$ cat src/rtl/parametrik_carpma_birimi_pkg.sv
// Shared definitions for the iterative multiply unit: one-hot op codes,
// FSM state encoding and a legality check for incoming op codes.
package carpma_paket;

   localparam logic [3:0] OP_MUL    = 4'h1;
   localparam logic [3:0] OP_MULH   = 4'h2;
   localparam logic [3:0] OP_MULHU  = 4'h4;
   localparam logic [3:0] OP_MULHSU = 4'h8;

   typedef enum logic [1:0] {
      BOS     = 2'd0,
      HESAPLA = 2'd1,
      SONUC   = 2'd2
   } durum_t;

   // True only for exactly one of the four supported op bits.
   function automatic logic kod_gecerli(input logic [3:0] kod);
      return (kod == OP_MUL) || (kod == OP_MULH) ||
             (kod == OP_MULHU) || (kod == OP_MULHSU);
   endfunction

endpackage

$ cat src/rtl/parametrik_carpma_birimi_adim.sv
// One shift-add step of the multiplier.
//   a_mutlak : multiplicand magnitude
//   p        : current {upper, multiplier} register
//   p_yeni   : register after adding a_mutlak * p[ADIM_BIT-1:0] to the
//              upper half and shifting right by ADIM_BIT
module carpma_adimi #(
   parameter int unsigned XLEN     = 32,
   parameter int unsigned ADIM_BIT = 2
) (
   input  logic [XLEN-1:0]   a_mutlak,
   input  logic [2*XLEN-1:0] p,
   output logic [2*XLEN-1:0] p_yeni
);

   localparam int unsigned T_W = XLEN + ADIM_BIT;

   logic [T_W-1:0] toplam;

   // Sum cannot exceed XLEN+ADIM_BIT bits, so the carry lands in the top of P.
   always_comb begin
      toplam = T_W'(p[2*XLEN-1:XLEN]) + T_W'(a_mutlak) * T_W'(p[ADIM_BIT-1:0]);
      p_yeni = {toplam, p[XLEN-1:ADIM_BIT]};
   end

endmodule

$ cat src/rtl/parametrik_carpma_birimi.sv
// Iterative RV32M/RV64M multiply unit (MUL/MULH/MULHU/MULHSU), ADIM_BIT
// multiplier bits per cycle, valid/ready on issue and result, tag and cancel.
//   clk_g, rst_g         : clock, synchronous active-low reset
//   islev_kodu_g         : one-hot op code
//   islec1_g / islec2_g  : rs1 multiplicand / rs2 multiplier
//   etiket_g             : tag returned with the result
//   hazir_g / kabul_c    : issue valid / issue ready
//   iptal_g              : cancel operation in flight
//   gecerli_c / oku_g    : result valid / result consumed
//   sonuc_c, etiket_c, hata_c : registered result, tag, illegal-op flag
module parametrik_carpma_birimi
   import carpma_paket::*;
#(
   parameter int unsigned XLEN     = 32,
   parameter int unsigned ADIM_BIT = 2,
   parameter int unsigned ETIKET_W = 4
) (
   input  logic                clk_g,
   input  logic                rst_g,
   input  logic [3:0]          islev_kodu_g,
   input  logic [XLEN-1:0]     islec1_g,
   input  logic [XLEN-1:0]     islec2_g,
   input  logic [ETIKET_W-1:0] etiket_g,
   input  logic                hazir_g,
   output logic                kabul_c,
   input  logic                iptal_g,
   output logic                gecerli_c,
   input  logic                oku_g,
   output logic [XLEN-1:0]     sonuc_c,
   output logic [ETIKET_W-1:0] etiket_c,
   output logic                hata_c
);

   localparam int unsigned N     = XLEN / ADIM_BIT;
   localparam int unsigned SAY_W = $clog2(N);
   localparam int unsigned P_W   = 2 * XLEN;

   durum_t              durum_q, durum_d;
   logic [SAY_W-1:0]    sayac_q, sayac_d;
   logic [3:0]          op_q, op_d;
   logic [ETIKET_W-1:0] etiket_q, etiket_d;
   logic [XLEN-1:0]     a_q, a_d;
   logic [P_W-1:0]      p_q, p_d;
   logic                neg_q, neg_d;
   logic                sifir_q, sifir_d;
   logic [XLEN-1:0]     sonuc_q, sonuc_d;
   logic [ETIKET_W-1:0] cikis_etiket_q, cikis_etiket_d;
   logic                hata_q, hata_d;

   logic [P_W-1:0]      p_adim;
   logic [P_W-1:0]      carpim;
   logic                kabul_al;
   logic                a_isaretli, b_isaretli, a_neg, b_neg;
   logic [XLEN-1:0]     a_mut, b_mut;

   carpma_adimi #(
      .XLEN     (XLEN),
      .ADIM_BIT (ADIM_BIT)
   ) u_adim (
      .a_mutlak (a_q),
      .p        (p_q),
      .p_yeni   (p_adim)
   );

   assign kabul_c   = (durum_q == BOS) || ((durum_q == SONUC) && oku_g);
   assign gecerli_c = (durum_q == SONUC);
   assign sonuc_c   = sonuc_q;
   assign etiket_c  = cikis_etiket_q;
   assign hata_c    = hata_q;
   assign kabul_al  = hazir_g && kabul_c && !iptal_g;

   // Signed product restored from magnitude product on the final step.
   assign carpim = neg_q ? (-p_adim) : p_adim;

   // Operand sign handling at issue; illegal codes are treated as unsigned.
   always_comb begin
      a_isaretli = (islev_kodu_g == OP_MUL) || (islev_kodu_g == OP_MULH) ||
                   (islev_kodu_g == OP_MULHSU);
      b_isaretli = (islev_kodu_g == OP_MUL) || (islev_kodu_g == OP_MULH);
      a_neg      = a_isaretli && islec1_g[XLEN-1];
      b_neg      = b_isaretli && islec2_g[XLEN-1];
      a_mut      = a_neg ? (-islec1_g) : islec1_g;
      b_mut      = b_neg ? (-islec2_g) : islec2_g;
   end

   // Next-state and datapath update.
   always_comb begin
      durum_d        = durum_q;
      sayac_d        = sayac_q;
      op_d           = op_q;
      etiket_d       = etiket_q;
      a_d            = a_q;
      p_d            = p_q;
      neg_d          = neg_q;
      sifir_d        = sifir_q;
      sonuc_d        = sonuc_q;
      cikis_etiket_d = cikis_etiket_q;
      hata_d         = hata_q;

      case (durum_q)
         BOS: begin
            if (kabul_al) durum_d = HESAPLA;
         end
         HESAPLA: begin
            if (iptal_g) begin
               durum_d = BOS;
            end else if (!kod_gecerli(op_q)) begin
               sonuc_d        = '0;
               hata_d         = 1'b1;
               cikis_etiket_d = etiket_q;
               durum_d        = SONUC;
            end else if (sifir_q) begin
               sonuc_d        = '0;
               hata_d         = 1'b0;
               cikis_etiket_d = etiket_q;
               durum_d        = SONUC;
            end else begin
               p_d = p_adim;
               if (sayac_q == SAY_W'(N - 1)) begin
                  sonuc_d        = (op_q == OP_MUL) ? carpim[XLEN-1:0] : carpim[P_W-1:XLEN];
                  hata_d         = 1'b0;
                  cikis_etiket_d = etiket_q;
                  durum_d        = SONUC;
               end else begin
                  sayac_d = sayac_q + SAY_W'(1);
               end
            end
         end
         SONUC: begin
            if (iptal_g)    durum_d = BOS;
            else if (oku_g) durum_d = hazir_g ? HESAPLA : BOS;
         end
         default: durum_d = BOS;
      endcase

      // Issue latch; also covers the back-to-back accept out of SONUC.
      if (kabul_al) begin
         op_d     = islev_kodu_g;
         etiket_d = etiket_g;
         a_d      = a_mut;
         p_d      = {{XLEN{1'b0}}, b_mut};
         neg_d    = a_neg ^ b_neg;
         sifir_d  = (a_mut == '0) || (b_mut == '0);
         sayac_d  = '0;
      end
   end

   // State and datapath registers with synchronous reset.
   always_ff @(posedge clk_g) begin
      if (!rst_g) begin
         durum_q        <= BOS;
         sayac_q        <= '0;
         op_q           <= '0;
         etiket_q       <= '0;
         a_q            <= '0;
         p_q            <= '0;
         neg_q          <= 1'b0;
         sifir_q        <= 1'b0;
         sonuc_q        <= '0;
         cikis_etiket_q <= '0;
         hata_q         <= 1'b0;
      end else begin
         durum_q        <= durum_d;
         sayac_q        <= sayac_d;
         op_q           <= op_d;
         etiket_q       <= etiket_d;
         a_q            <= a_d;
         p_q            <= p_d;
         neg_q          <= neg_d;
         sifir_q        <= sifir_d;
         sonuc_q        <= sonuc_d;
         cikis_etiket_q <= cikis_etiket_d;
         hata_q         <= hata_d;
      end
   end

endmodule

$ cat config.mk
export PLATFORM = ihp-sg13g2
export DESIGN_NAME = parametrik_carpma_birimi
export DESIGN_NICKNAME = d
export VERILOG_FILES = /design/src/rtl/parametrik_carpma_birimi_pkg.sv /design/src/rtl/parametrik_carpma_birimi_adim.sv /design/src/rtl/parametrik_carpma_birimi.sv
export SDC_FILE = /design/constraint.sdc
export NUM_CORES = 1
export LEC_CHECK = 0
export BUFFER_PORTS_ARGS = -buffer_cell sg13g2_buf_1
export CAP_MARGIN = 20
export CORE_UTILIZATION = 24
export CTS_CLUSTER_DIAMETER = 120
export DETAILED_ROUTE_END_ITERATION = 6
export SYNTH_ARGS = -nofsm -noshare
export SYNTH_HDL_FRONTEND = slang
export SYNTH_SLANG_ARGS = --single-unit
$ cat constraint.sdc
create_clock -name clk_g -period 3 [get_ports clk_g]
set_input_delay 0.15 -clock clk_g [delete_from_list [all_inputs] [get_ports clk_g]]
set_output_delay 0.15 -clock clk_g [all_outputs]
set_load 0.02 [all_outputs]
Word-level counts from Yosys, hierarchy flattened
Cells that the tools add are included.
Operators by class
  multipliers: 1
  add/subtract/negate cells: 5
  bitwise operators: 5
  equal/unequal tests: 16
  reductions and logical operators: 24
  mux-type cells: 27
Operators by type and width (number)
  32-bit 2-to-1 mux: 11
  32-bit zero test: 2
  64-bit 2-to-1 mux: 1
  32-bit negation: 2
  64-bit negation: 1
  32-bit by 34-bit adder with 34-bit output: 1
  32-bit by 2-bit multiplier with 34-bit output: 1
  2-bit 2-to-1 mux: 7
  4-bit equality test, second input constant: 3
  4-bit 2-to-1 mux: 3
  4-bit by 1-bit equality test with 1-bit output, second input constant: 2
  4-bit by 2-bit equality test with 1-bit output, second input constant: 2
  4-bit AND reduction: 2
  1-bit logical OR: 7
  3-bit by 2-bit inequality test with 1-bit output, second input constant: 2
  2-bit one-hot mux with 3 select lines: 1
  3-bit AND reduction: 2
  1-bit logical AND: 5
  5-bit inequality test, second input constant: 1
  5-bit AND reduction: 1
  4-bit by 1-bit adder with 4-bit output, second input constant: 1
  4-bit by 3-bit equality test with 1-bit output, second input constant: 1
  1-bit 2-to-1 mux: 4
  2-bit by 1-bit inequality test with 1-bit output, second input constant: 2
  other kinds (9): 13
Storage, ports and cells
  logic and storage cells: 90
  input port bits: 77
  register bits: 149
  output and inout bits: 39

Depth between registers and ports, before layout
Gate-level depths: netlist of run 1.
  depth in word-level cells: 8
  gate-level depth with buffers: 26
  depth with buffers taken out: 16

By module
A second synthesis of run 1 with hierarchy kept.
Second synthesis, totals
  cell total of the unflattened synthesis: 1790
  area, all modules: 23340.6 µm²
Modules (own cells, without submodules)
  parametrik_carpma_birimi: sequential area each 7299.3 µm², area an instance 16978.1 µm², cells an instance 1149, times used 1
  carpma_adimi: sequential area each 0.0 µm², area an instance 6362.5 µm², cells an instance 641, times used 1

Worst setup path before layout of run 1
No wires, ideal clock.
  path type: flip-flop to flip-flop
  start: register p_q[1]
  end: register sonuc_q[31] (netlist: sonuc_c[31])
  required time: 2.862 ns
  stages on the path, launching flop included: 24
  buffers on the path: 8
  slack: 0.096 ns
  library setup time: 0.138 ns
  arrival: 2.766 ns
  clock period less this slack: 2.904 ns
  cell sequence: dfrbpq_1 -> buf_8 -> buf_16 -> nand2_1 -> xnor2_1 -> xnor2_1 -> buf_2 -> xor2_1 -> buf_1 -> and4_1 -> buf_1 -> a21o_1 -> buf_1 -> xor2_1 -> nand3b_1 -> nor4_2 -> and4_1 -> buf_2 -> nand3_1 -> buf_4 -> nor4_2 -> a21oi_2 -> xor2_1 -> a221oi_1
Between the ends
  word-level cells in the longest chain between the ends: 8
RTL lines
  from (decl): line parametrik_carpma_birimi.sv:43  | logic [P_W-1:0] p_q, p_d;
  from (signal assigned): line parametrik_carpma_birimi.sv:168  | p_q <= p_d;
  32-bit by 2-bit multiplier with 34-bit output (*): line parametrik_carpma_birimi_adim.sv:21  | toplam = T_W'(p[2*XLEN-1:XLEN]) + T_W'(a_mutlak) * T_W'(p[ADIM_BIT-1:0]);
  32-bit by 34-bit adder with 34-bit output (*): line parametrik_carpma_birimi_adim.sv:21
  64-bit negation: line parametrik_carpma_birimi.sv:73  | assign carpim = neg_q ? (-p_adim) : p_adim;
  64-bit 2-to-1 mux (*): line parametrik_carpma_birimi.sv:73
  32-bit 2-to-1 mux (*): line parametrik_carpma_birimi.sv:120  | sonuc_d = (op_q == OP_MUL) ? carpim[XLEN-1:0] : carpim[P_W-1:XLEN];
  32-bit 2-to-1 mux (*): line parametrik_carpma_birimi.sv:119  | if (sayac_q == SAY_W'(N - 1)) begin
  32-bit 2-to-1 mux (*): line parametrik_carpma_birimi.sv:112  | end else if (sifir_q) begin
  32-bit 2-to-1 mux (*): line parametrik_carpma_birimi.sv:107  | end else if (!kod_gecerli(op_q)) begin
  to (signal assigned): line parametrik_carpma_birimi.sv:171  | sonuc_q <= sonuc_d;
  to (decl): line parametrik_carpma_birimi.sv:46  | logic [XLEN-1:0] sonuc_q, sonuc_d;
Every way passes the cells marked *; elsewhere a longest branch is shown, timed or not. The select of a mux whose other input is x is not followed.
A chain may end at the register's enable or synchronous reset.

Worst setup path after layout of run 1
Same ends and word-level chain as after synthesis.

==> flow_metrics.tcl, run 1 <==
set metrics [dict create \
    peakVddDrop_mv 3.665 \
    cap_viol_max_count 0 \
    drive_gt1_frac 0.07116 \
    crit_type "reg -> reg" \
    synth.most_common_cell "nand2_1" \
    dr_wl_metal4_um 2085 \
    p_seq_frac 0.421 \
    drc 0 \
    vias 14920 \
    min_path_type "in -> reg" \
    r2r-start "p_q[1]" \
    grt_pass1_vias 15000 \
    hold_violations 0 \
    total_power_uw 6690 \
    synth_comb_area_leader "simple AND/OR/NAND/NOR gates" \
    power.switching_uw 1302 \
    insertion_delay_ns 0.30 \
    pwr-share-clk 0.489 \
    avgSynthCellArea_um2 12.49 \
    fp.dieH_um 361.9 \
    cts_buffers 49 \
    violations "max-fanout violations, negative setup slack" \
    start_util 0.2416 \
    grt_pass1_wl_um 100300 \
    final-setup-viol-count 10 \
    crit_arrival_ns 3.27 \
    routed_via_density 5.618 \
    yosys-mux-area-fraction 0.009908 \
    grt-ovfl-total 0 \
    stdcell_count 2656 \
    cts.clk_slew.worst_paths_ns 0.02 \
    grt_antenna_before_repair 3 \
    drt_iter0_drc 826 \
    antenna_cells 0 \
    synth_area_leaders "dfrbpq_1 (28%), xnor2_1 (10%), nand2_1 (8.4%)" \
    syn_to_final_growth_pct 25.19 \
    intPower_uw 5384 \
    synth_ff_type "dfrbpq_1" \
    crit_path_top_delay_cell "a221oi_1" \
    synth_compound_gate_area_share 0.1653 \
    cts_tree "done" \
    drv_slew 0 \
    drt-wirelength-per-cell_um 25.17 \
    combPwrFrac 0.089 \
    fin_nets 2724 \
    finalCritPeriodShare 1.039 \
    cp_max_fo 7 \
    grt_usage 0.06522 \
    io_pins 116 \
    setup_ws_ns -0.1168 \
    ant_nets 0 \
    timing.fmax_ghz 0.3208 \
    worstPathCellList "buf_8 -> o21ai_1 -> a21oi_1 -> or3_1 -> o21ai_1 -> a221oi_1 -> buf_2 -> a21o_2 -> a221oi_1 -> buf_2 -> nor3_2 -> buf_2 -> nor4_2 -> o21ai_1 -> a221oi_1 -> xor2_1 -> buf_8 -> nor4_2 -> a21oi_2 -> xor2_1 -> a221oi_1" \
    metal2_length_um 32140 \
    place_congestion 0.5264 \
    cp.required_ns 3.16 \
    hold_depth 3 \
    slew_headroom 0.7479 \
    post-route-min-period_ns 3.117 \
    route.metal3.wl_um 32560 \
    dp_hpwl_um 55390 \
    max_stage_delay_ns 0.21 \
    p_per_area_mw_per_mm2 208.4 \
    hp-start "etiket_g[2]" \
    synth_top_area_cell "dfrbpq_1" \
    synth_warnings 1 \
    p_sw_frac 0.1946 \
    coreArea_mm2 0.1061 \
    hold_end "etiket_q[2]" \
    dp_slack_ns -0.1434 \
    worst_r2r_endpoint "sonuc_c[31]" \
    rows 86 \
    r2r_setup_slack_ns -0.12 \
    firstDrtPassIters 5 \
    yosysSeqAreaShare 0.2847 \
    synth_xor_area_frac 0.1410 \
    fin_tns_setup_ns -0.7279 \
    p_leak_uw 4.755 \
    dieArea_mm2 0.1309 \
    cp-end-kind "flop" \
    drv_fanout 1 \
    wirelength_um 66840 \
    ys_types 39 \
    placed_cells 2538 \
    crit_path_start_kind "flop" \
    io_buffers 115 \
    clkSinkCount 149 \
    synth_simple_gate_area_frac 0.3004 \
    status "finished with violations" \
    ys_top_cells_by_count "nand2_1 (296), nor2_1 (266), xnor2_1 (181)" \
    fp.dieW_um 361.9 \
    nWellTaps 0 \
    netlist_area_mm2 0.02564 \
    ys_ff_latch 149 \
    clock_path_buffers 3 \
    netlist.area_leader.share 0.2847 \
    crit_top_cell "a221oi_1" \
    syn_inst 2052 \
    grt_max_degree 17 \
    clockRootBuffer "buf_16" \
    grt_setup_unrepaired "yes" \
    skew_ns 0.01031 \
    rr_worst_depth 21 \
    worst_pin_slew_ns 0.6322 \
    htreeDepth 5 \
]
## registers in the layout, summed over array words and instances, names as in the netlist
signal	flops
sonuc_c	32
a_q	32
sifir_q	1
durum_q	2
hata_c	1
sayac_q	4
op_q	4
etiket_q	4
etiket_c	4
neg_q	1
p_q	64
## worst max-delay path: cells and delay by family, from the launching register on
family / cells / cell delay (ns)
xor gates and xnor gates: 2 / 0.25
AOI/OAI and AO/OA: 10 / 1.34
DFF: 1 / 0.20
buffers and inverters: 5 / 0.58
and+or+nand+nor: 4 / 0.61
## area by class of cell
class	instances	area, µm²
Sequential cell	149	7305
Clock buffer	49	2223
Clock inverter	11	59.88
Tie cell	149	1081
Timing Repair Buffer	637	5089
Multi-Input combinational cell	1603	16020
Inverter	58	315.7
Fill cell	7264	74010
## power groups by stage
| stage | Sequential (µW) | Clock (µW) | Combinational (µW) |
|---|---|---|---|
| CTS | 2820 | 3290 | 575 |
| global route | 2830 | 3390 | 664 |
| finish | 2820 | 3270 | 598 |
| global placement | 2840 | 0 | 561 |
| floorplan | 2800 | 0 | 422 |
| detailed placement | 2840 | 0 | 567 |
## what timing repair did
action,4_1_cts,5_1_grt
hold endpoints to repair,2,0
pin swaps,21,93
gates resized for setup,9,61
endpoints found under the setup margin,9,22
setup buffers,21,46
hold buffers,2,0
## through the flow
stage / area [µm²] / hold slack (ns) / utilization
after detailed placement: 28980 / 0.2803 / 0.2731
after CTS: 31500 / 0.002594 / 0.2968
final: 32100 / 0.03826 / 0.3025
after global routing: 32100 / 0.01253 / 0.3025
after global placement: 28980 / 0.2730 / 0.2731
after floorplan: 26710 / 0.2558 / -
## layout by cell type, fill, tap and decap left out, drive strengths merged, types with 32 or more instances in the layout
cell	count
a21oi	178
a22oi	51
and2	52
buf	684
dfrbpq	149
inv	69
nand2	301
nand3	34
nand4	32
nor2	270
nor3	76
nor4	33
o21ai	158
tiehi	149
xnor2	181
xor2	68
## metal layers
layer / GRT usage / vias up / share of wire
Metal1: - / 7960 / -
Metal2: 0.1457 / 6650 / 0.48
Metal4: 0.001063 / 8 / 0.031
Metal5: 0 / - / 0.00076
Metal3: 0.1163 / 304 / 0.49
## worst max-delay path by stage
stage / from / end / slack, ns
floorplan: p_q[1] / sonuc_c[31] / 0.1
detailed placement: p_q[1] / sonuc_c[27] / -0.14
global route: p_q[1] / sonuc_c[27] / -0.33
finish: p_q[1] / sonuc_c[31] / -0.12
global placement: p_q[0] / sonuc_c[30] / -0.14
CTS: p_q[0] / sonuc_c[31] / -0.008
## cells by family after synthesis
kind of cell / Yosys count
flops: 149
xor+xnor: 249
compound gates: 433
simple gates: 907
buf+inv: 299
other cells: 1
mux: 14
No activity file was read; power rests on OpenSTA's default activity.
==> inputs of run 2 (changes only) <==
--- a/config.mk
+++ b/config.mk
@@ -12,4 +12,5 @@
 export DETAILED_ROUTE_END_ITERATION = 6
 export SYNTH_ARGS = -nofsm -noshare
 export SYNTH_HDL_FRONTEND = slang
+export SYNTH_HIERARCHICAL = 1
 export SYNTH_SLANG_ARGS = --single-unit
==> flow_metrics.tcl, run 2 <==
set metrics [dict create \
    status "finished with violations" \
    violations "max-fanout violations, negative setup slack" \
    ys_top_cells_by_count "nand2_1 (270), o21ai_1 (197), a21oi_1 (193)" \
    fp.dieW_um 346.9 \
    cts_buffers 49 \
    rows 82 \
    p_seq_frac 0.426 \
    max_stage_delay_ns 0.25 \
    peakVddDrop_mv 5.850 \
    post-route-min-period_ns 3.227 \
    synth_ff_type "dfrbpq_1" \
    clock_path_buffers 3 \
    holdWs_ns 0.03446 \
    intPower_uw 5360 \
    fp.dieH_um 346.9 \
    drv_slew 0 \
    largest_reg_flops 64 \
    path_buf_inv 4 \
    stdcell_count 2373 \
    route.metal3.wl_um 26360 \
    ant_nets 0 \
    fin_tns_setup_ns -2.705 \
    largest_register "p_q" \
    r2r-start "p_q[1]" \
    busiest_layer "Metal2" \
    dp_hpwl_um 48950 \
    yosysSeqAreaShare 0.3127 \
    antenna_cells 0 \
    netlist_area_mm2 0.02334 \
    drt_iter0_drc 797 \
    grt_pass1_vias 13390 \
    insertion_delay_ns 0.30 \
    slew_headroom 0.7654 \
    grt_usage 0.06448 \
    synth_compound_gate_area_share 0.1923 \
    start_util 0.2417 \
    synth_comb_area_leader "simple AND/OR/NAND/NOR gates" \
    grt_setup_unrepaired "yes" \
    crit_type "reg -> reg" \
    fin_nets 2441 \
    cts.clk_slew.worst_paths_ns 0.02 \
    synth_simple_gate_area_frac 0.2606 \
    layout_commonest_cell "buf_1" \
    grt_pass1_wl_um 91480 \
    worst_pin_slew_ns 0.5883 \
    final-setup-viol-count 16 \
    ys_ff_latch 149 \
    clockRootBuffer "buf_16" \
    grt_use_metal4 0.002135 \
    min_path_type "in -> reg" \
    final-seq-area_mm2 0.007303 \
    clkSinkCount 149 \
    combPwrFrac 0.081 \
    netlist.area_leader.share 0.3127 \
    grt-ovfl-total 0 \
    synth_xor_area_frac 0.1412 \
    cp.required_ns 3.16 \
    routed_via_density 5.815 \
    crit_path_top_delay_cell "dfrbpq_2" \
    timing.fmax_ghz 0.3099 \
    synth_warnings 4 \
    syn_inst 1790 \
    p_sw_frac 0.1928 \
    crit_arrival_ns 3.39 \
    ys_types 35 \
    synth_area_leaders "dfrbpq_1 (31%), xnor2_1 (9.2%), nand2_1 (8.4%)" \
    setup_ws_ns -0.2272 \
    drc 0 \
    yosys-mux-area-fraction 0.02565 \
    dr_wl_metal4_um 2260 \
    nWellTaps 0 \
    finalCritPeriodShare 1.076 \
    cp-end-kind "flop" \
    final_cell_mix "buf_1 (479), nand2_1 (261), o21ai_1 (197)" \
    power.switching_uw 1282 \
    p_leak_uw 4.304 \
    worst_r2r_endpoint "sonuc_c[20]" \
    place_congestion 0.5164 \
    io_pins 116 \
    crit_path_start_kind "flop" \
    synth.most_common_cell "nand2_1" \
    cp_max_fo 6 \
    grt_antenna_before_repair 0 \
    crit_cells 25 \
    metal2_length_um 31710 \
    firstDrtPassIters 6 \
    htreeDepth 5 \
    p_per_area_mw_per_mm2 224.0 \
    coreArea_mm2 0.09656 \
    startpoint "p_q[1]" \
    placed_cells 2252 \
    io_buffers 115 \
    cts_tree "done" \
    multi_input_area_mm2 0.01462 \
    crit_top_cell "o21ai_1" \
    wirelength_um 60410 \
    dieArea_mm2 0.1203 \
    syn_to_final_growth_pct 27.11 \
    drive_gt1_frac 0.06700 \
    vias 13800 \
    endpoint "sonuc_c[20]" \
    avgSynthCellArea_um2 13.04 \
    r2r_setup_slack_ns -0.23 \
    pwr-share-clk 0.493 \
    drt-wirelength-per-cell_um 25.46 \
    fillers 6571 \
    cp_top_family "simple AND/OR/NAND/NOR gates" \
    metal2_usage 0.1588 \
    cap_viol_max_count 0 \
    rr_worst_depth 25 \
    drv_fanout 1 \
    hold_violations 0 \
    skew_ns 0.007461 \
    grt_max_degree 17 \
    metal3_usage 0.1025 \
    synth_top_area_cell "dfrbpq_1" \
]
## run 2: cell count changes in the layout (fill, tap and decap cells not counted), moves of 12 or more
cell / change
o21ai_1: +39
nand4_1: -12
nand3_1: +22
nor3_1: -30
xnor2_1: -33
a21oi_1: +13
nor2_1: -131
mux2_1: +19
buf_1: -89
nand2_1: -20
inv_1: -13
## run 2: cell families (layout without fill, tap and decap cells)
group | after synthesis | after routing
AND/OR/NAND/NOR | 706 | 706
AO/OA/AOI/OAI | 469 | 469
XOR/XNOR | 227 | 227
buffers and inverters | 205 | 640
multiplexers | 33 | 33
other | 1 | 149
flip-flops | 149 | 149
## run 2: layout make-up
type / instances / share of cell area
Inverter: 45 / 0.008255
Clock buffer: 49 / 0.07491
Tie cell: 149 / 0.03645
Timing Repair Buffer: 535 / 0.1395
Multi-Input combinational cell: 1435 / 0.4927
Clock inverter: 11 / 0.002018
Sequential cell: 149 / 0.2461
## run 2: tightest hold or removal path: cells and delay by family
kind / cells / cell delay [ns]
and+or+nand+nor: 1 / 0.03
AOI/OAI and AO/OA: 1 / 0.05
buffers and inverters: 1 / 0.05
## run 2: repair_timing
action	CTS	global route
gates resized for setup	19	35
endpoints found under the setup margin	21	30
setup buffers	48	31
pin swaps	38	53
hold endpoints to repair	2	0
hold buffers	2	0
cloned	0	0
## run 2: worst min-delay path by stage
stage | slack (ns) | from | cells after the start | end
floorplan | 0.25 | islec1_g[31] | 2 | a_q[31]
global placement | 0.28 | sonuc_c[6] | 2 | sonuc_c[6]
detailed placement | 0.29 | sonuc_c[6] | 2 | sonuc_c[6]
CTS | 0.001 | etiket_g[3] | 3 | etiket_q[3]
global route | 0.01 | etiket_g[3] | 3 | etiket_q[3]
finish | 0.03 | etiket_g[3] | 3 | etiket_q[3]
## run 2: per-stage QoR
step	util	cell area [µm²]	setup slack (ns)	total power, µW
after floorplan	-	24450	0.01239	3182
after global routing	0.3073	29670	-0.4586	6833
after global placement	0.2761	26660	-0.1575	3352
after detailed placement	0.2761	26660	-0.2060	3357
final	0.3073	29670	-0.2272	6646
after CTS	0.3047	29420	-0.1420	6640
## run 2: power groups by stage
stage | sequential, µW | clock, µW | combinational [µW]
finish | 2830 | 3280 | 542
global route | 2840 | 3400 | 601
CTS | 2830 | 3290 | 527
detailed placement | 2840 | 0 | 512
global placement | 2840 | 0 | 508
floorplan | 2810 | 0 | 371
## run 2: per-layer routing
metal,part of all wire,up-vias
Metal1,-,7196
Metal5,0.0013,-
Metal3,0.44,363
Metal2,0.52,6230
Metal4,0.037,10
==> inputs of run 3 (changes only) <==
--- a/config.mk
+++ b/config.mk
@@ -5,6 +5,7 @@
 export SDC_FILE = /design/constraint.sdc
 export NUM_CORES = 1
 export LEC_CHECK = 0
+export ABC_AREA = 1
 export BUFFER_PORTS_ARGS = -buffer_cell sg13g2_buf_1
 export CAP_MARGIN = 20
 export CORE_UTILIZATION = 24
==> flow_metrics.tcl, run 3 <==
set metrics [dict create \
    status "finished with violations" \
    violations "max-fanout violations, negative setup slack" \
    final_cell_mix "buf_1 (443), nand2_1 (346), o21ai_1 (251)" \
    crit_top_cell "buf_1" \
    hold_end "etiket_q[3]" \
    routed_via_density 5.501 \
    synth_ff_type "dfrbpq_1" \
    rr_worst_depth 34 \
    yosysSeqAreaShare 0.3333 \
    final-setup-viol-count 29 \
    ys_top_cells_by_count "nand2_1 (367), o21ai_1 (251), a21oi_1 (225)" \
    cap_viol_max_count 0 \
    io_pins 116 \
    slew_headroom 0.8160 \
    synth_area_leaders "dfrbpq_1 (33%), nand2_1 (12%), o21ai_1 (10%)" \
    largest_register "p_q" \
    ys_ff_latch 149 \
    nWellTaps 0 \
    io_buffers 115 \
    fin_util 0.3137 \
    r2r_setup_slack_ns -0.45 \
    grt_pass1_wl_um 85180 \
    cts_buffers 49 \
    firstDrtPassIters 5 \
    clock_path_buffers 3 \
    syn_to_final_growth_pct 28.97 \
    cp-end-kind "flop" \
    total_power_uw 6667 \
    netlist_area_mm2 0.02190 \
    min_path_type "in -> reg" \
    timing.fmax_ghz 0.2899 \
    crit_type "reg -> reg" \
    max_stage_delay_ns 0.22 \
    synth_warnings 4 \
    place_congestion 0.5011 \
    hold_depth 3 \
    dieArea_mm2 0.1136 \
    largest_reg_flops 64 \
    setup_ws_ns -0.4500 \
    fp.dieH_um 337.1 \
    start_util 0.2433 \
    p_per_area_mw_per_mm2 236.1 \
    clockRootBuffer "buf_16" \
    crit_path_top_delay_cell "dfrbpq_2" \
    finalCritPeriodShare 1.150 \
    cts_tree "done" \
    yosys-mux-area-fraction 0 \
    grt_pass1_vias 13020 \
    cts.clk_slew.worst_paths_ns 0.02 \
    r2r-start "p_q[1]" \
    vias 13260 \
    grt_max_degree 17 \
    layout_commonest_cell "buf_1" \
    grt_antenna_before_repair 0 \
    synth_top_area_cell "dfrbpq_1" \
    synth.most_common_cell "nand2_1" \
    hold_violations 0 \
    skew_ns 0.009656 \
    drt-wirelength-per-cell_um 23.04 \
    ant_nets 0 \
    avgSynthCellArea_um2 11.95 \
    post-route-min-period_ns 3.450 \
    grt_setup_unrepaired "yes" \
    worst_pin_slew_ns 0.4613 \
    clkSinkCount 149 \
    drive_gt1_frac 0.1041 \
    wirelength_um 55520 \
    antenna_cells 0 \
    crit_arrival_ns 3.61 \
    cp.required_ns 3.16 \
    fp.dieW_um 337.1 \
    netlist.area_leader.share 0.3333 \
    htreeDepth 5 \
    synth_comb_area_leader "simple AND/OR/NAND/NOR gates" \
    synth_simple_gate_area_frac 0.3011 \
    holdWs_ns 0.03027 \
    worst_r2r_endpoint "sonuc_c[24]" \
    synth_compound_gate_area_share 0.2065 \
    grt_usage 0.06369 \
    hp-start "etiket_g[3]" \
    syn_inst 1832 \
    drv_slew 0 \
    coreArea_mm2 0.09002 \
    grt-ovfl-total 0 \
    ys_types 35 \
    crit_path_start_kind "flop" \
    drt_iter0_drc 816 \
    fin_nets 2478 \
    p_leak_uw 3.974 \
    cp_max_fo 6 \
    drv_fanout 1 \
    dp_hpwl_um 45250 \
    insertion_delay_ns 0.30 \
    rows 79 \
    drc 0 \
    peakVddDrop_mv 4.515 \
    synth_xor_area_frac 0.07424 \
]
-- run 3: area by class of cell --
type / instances / area (µm²)
clock buffer: 49 / 2223
clock inverter: 11 / 59.88
fill: 6159 / 61770
inverter: 177 / 992.5
multi-input combinational: 1399 / 13030
sequential: 149 / 7303
tie: 149 / 1081
timing repair buffer: 476 / 3551
-- run 3: repair_timing --
item                                    CTS  global route
endpoints found under the setup margin   13            36
hold endpoints to repair                  1             0
gates resized for setup                  43            54
pin swaps                                21            28
hold buffers                              1             0
setup buffers                            45            21
-- run 3: how the worst max path moves through the flow --
stage	startpoint	to	slack, ns	cells after the start
finish	p_q[1]	sonuc_c[24]	-0.45	34
global route	a_q[3]	sonuc_c[24]	-0.67	33
detailed placement	p_q[1]	sonuc_c[30]	-0.21	42
global placement	p_q[0]	sonuc_c[29]	-0.16	41
CTS	p_q[1]	sonuc_c[30]	-0.17	42
floorplan	p_q[1]	sonuc_c[31]	-0.01	44
-- run 3: cells by family (layout without fill, tap and decap cells) --
family	Yosys count	after routing
AO/OA/AOI/OAI	492	492
XOR/XNOR	112	112
buffers and inverters	283	713
flip-flops	149	149
other	1	149
AND/OR/NAND/NOR	795	795
-- run 3: power by group --
part / internal [µW] / switching (µW) / total, µW
combinational: 202 / 371 / 573
sequential: 2790 / 45.5 / 2830
clock: 2370 / 881 / 3260
total: 5360 / 1300 / 6670
-- run 3: metal layers --
layer | wire (µm) | track usage
Metal5 | 62 | 0
Metal3 | 23850 | 0.09984
Metal2 | 29720 | 0.1600
Metal4 | 1888 | 0.0003721
-- run 3: stage by stage --
| step | setup TNS (ns) | setup slack, ns | area [µm²] | cells |
|---|---|---|---|---|
| finish | -7.999 | -0.4500 | 28240 | 2410 |
| global route | -14.75 | -0.6726 | 28240 | 2410 |
| CTS | -1.317 | -0.1709 | 27950 | 2398 |
| detailed placement | -1.930 | -0.2145 | 25160 | 2292 |
| global placement | -1.423 | -0.1637 | 25160 | 2292 |
| floorplan | -0.02501 | -0.01361 | 22990 | 1980 |
-- run 3: critical path: cells and delay by family (launching register included) --
| kind | cells | cell delay (ns) |
|---|---|---|
| simple gates | 16 | 1.71 |
| buf+inv | 15 | 1.05 |
| compound gates | 2 | 0.23 |
| flops | 1 | 0.22 |
| xor+xnor | 1 | 0.11 |
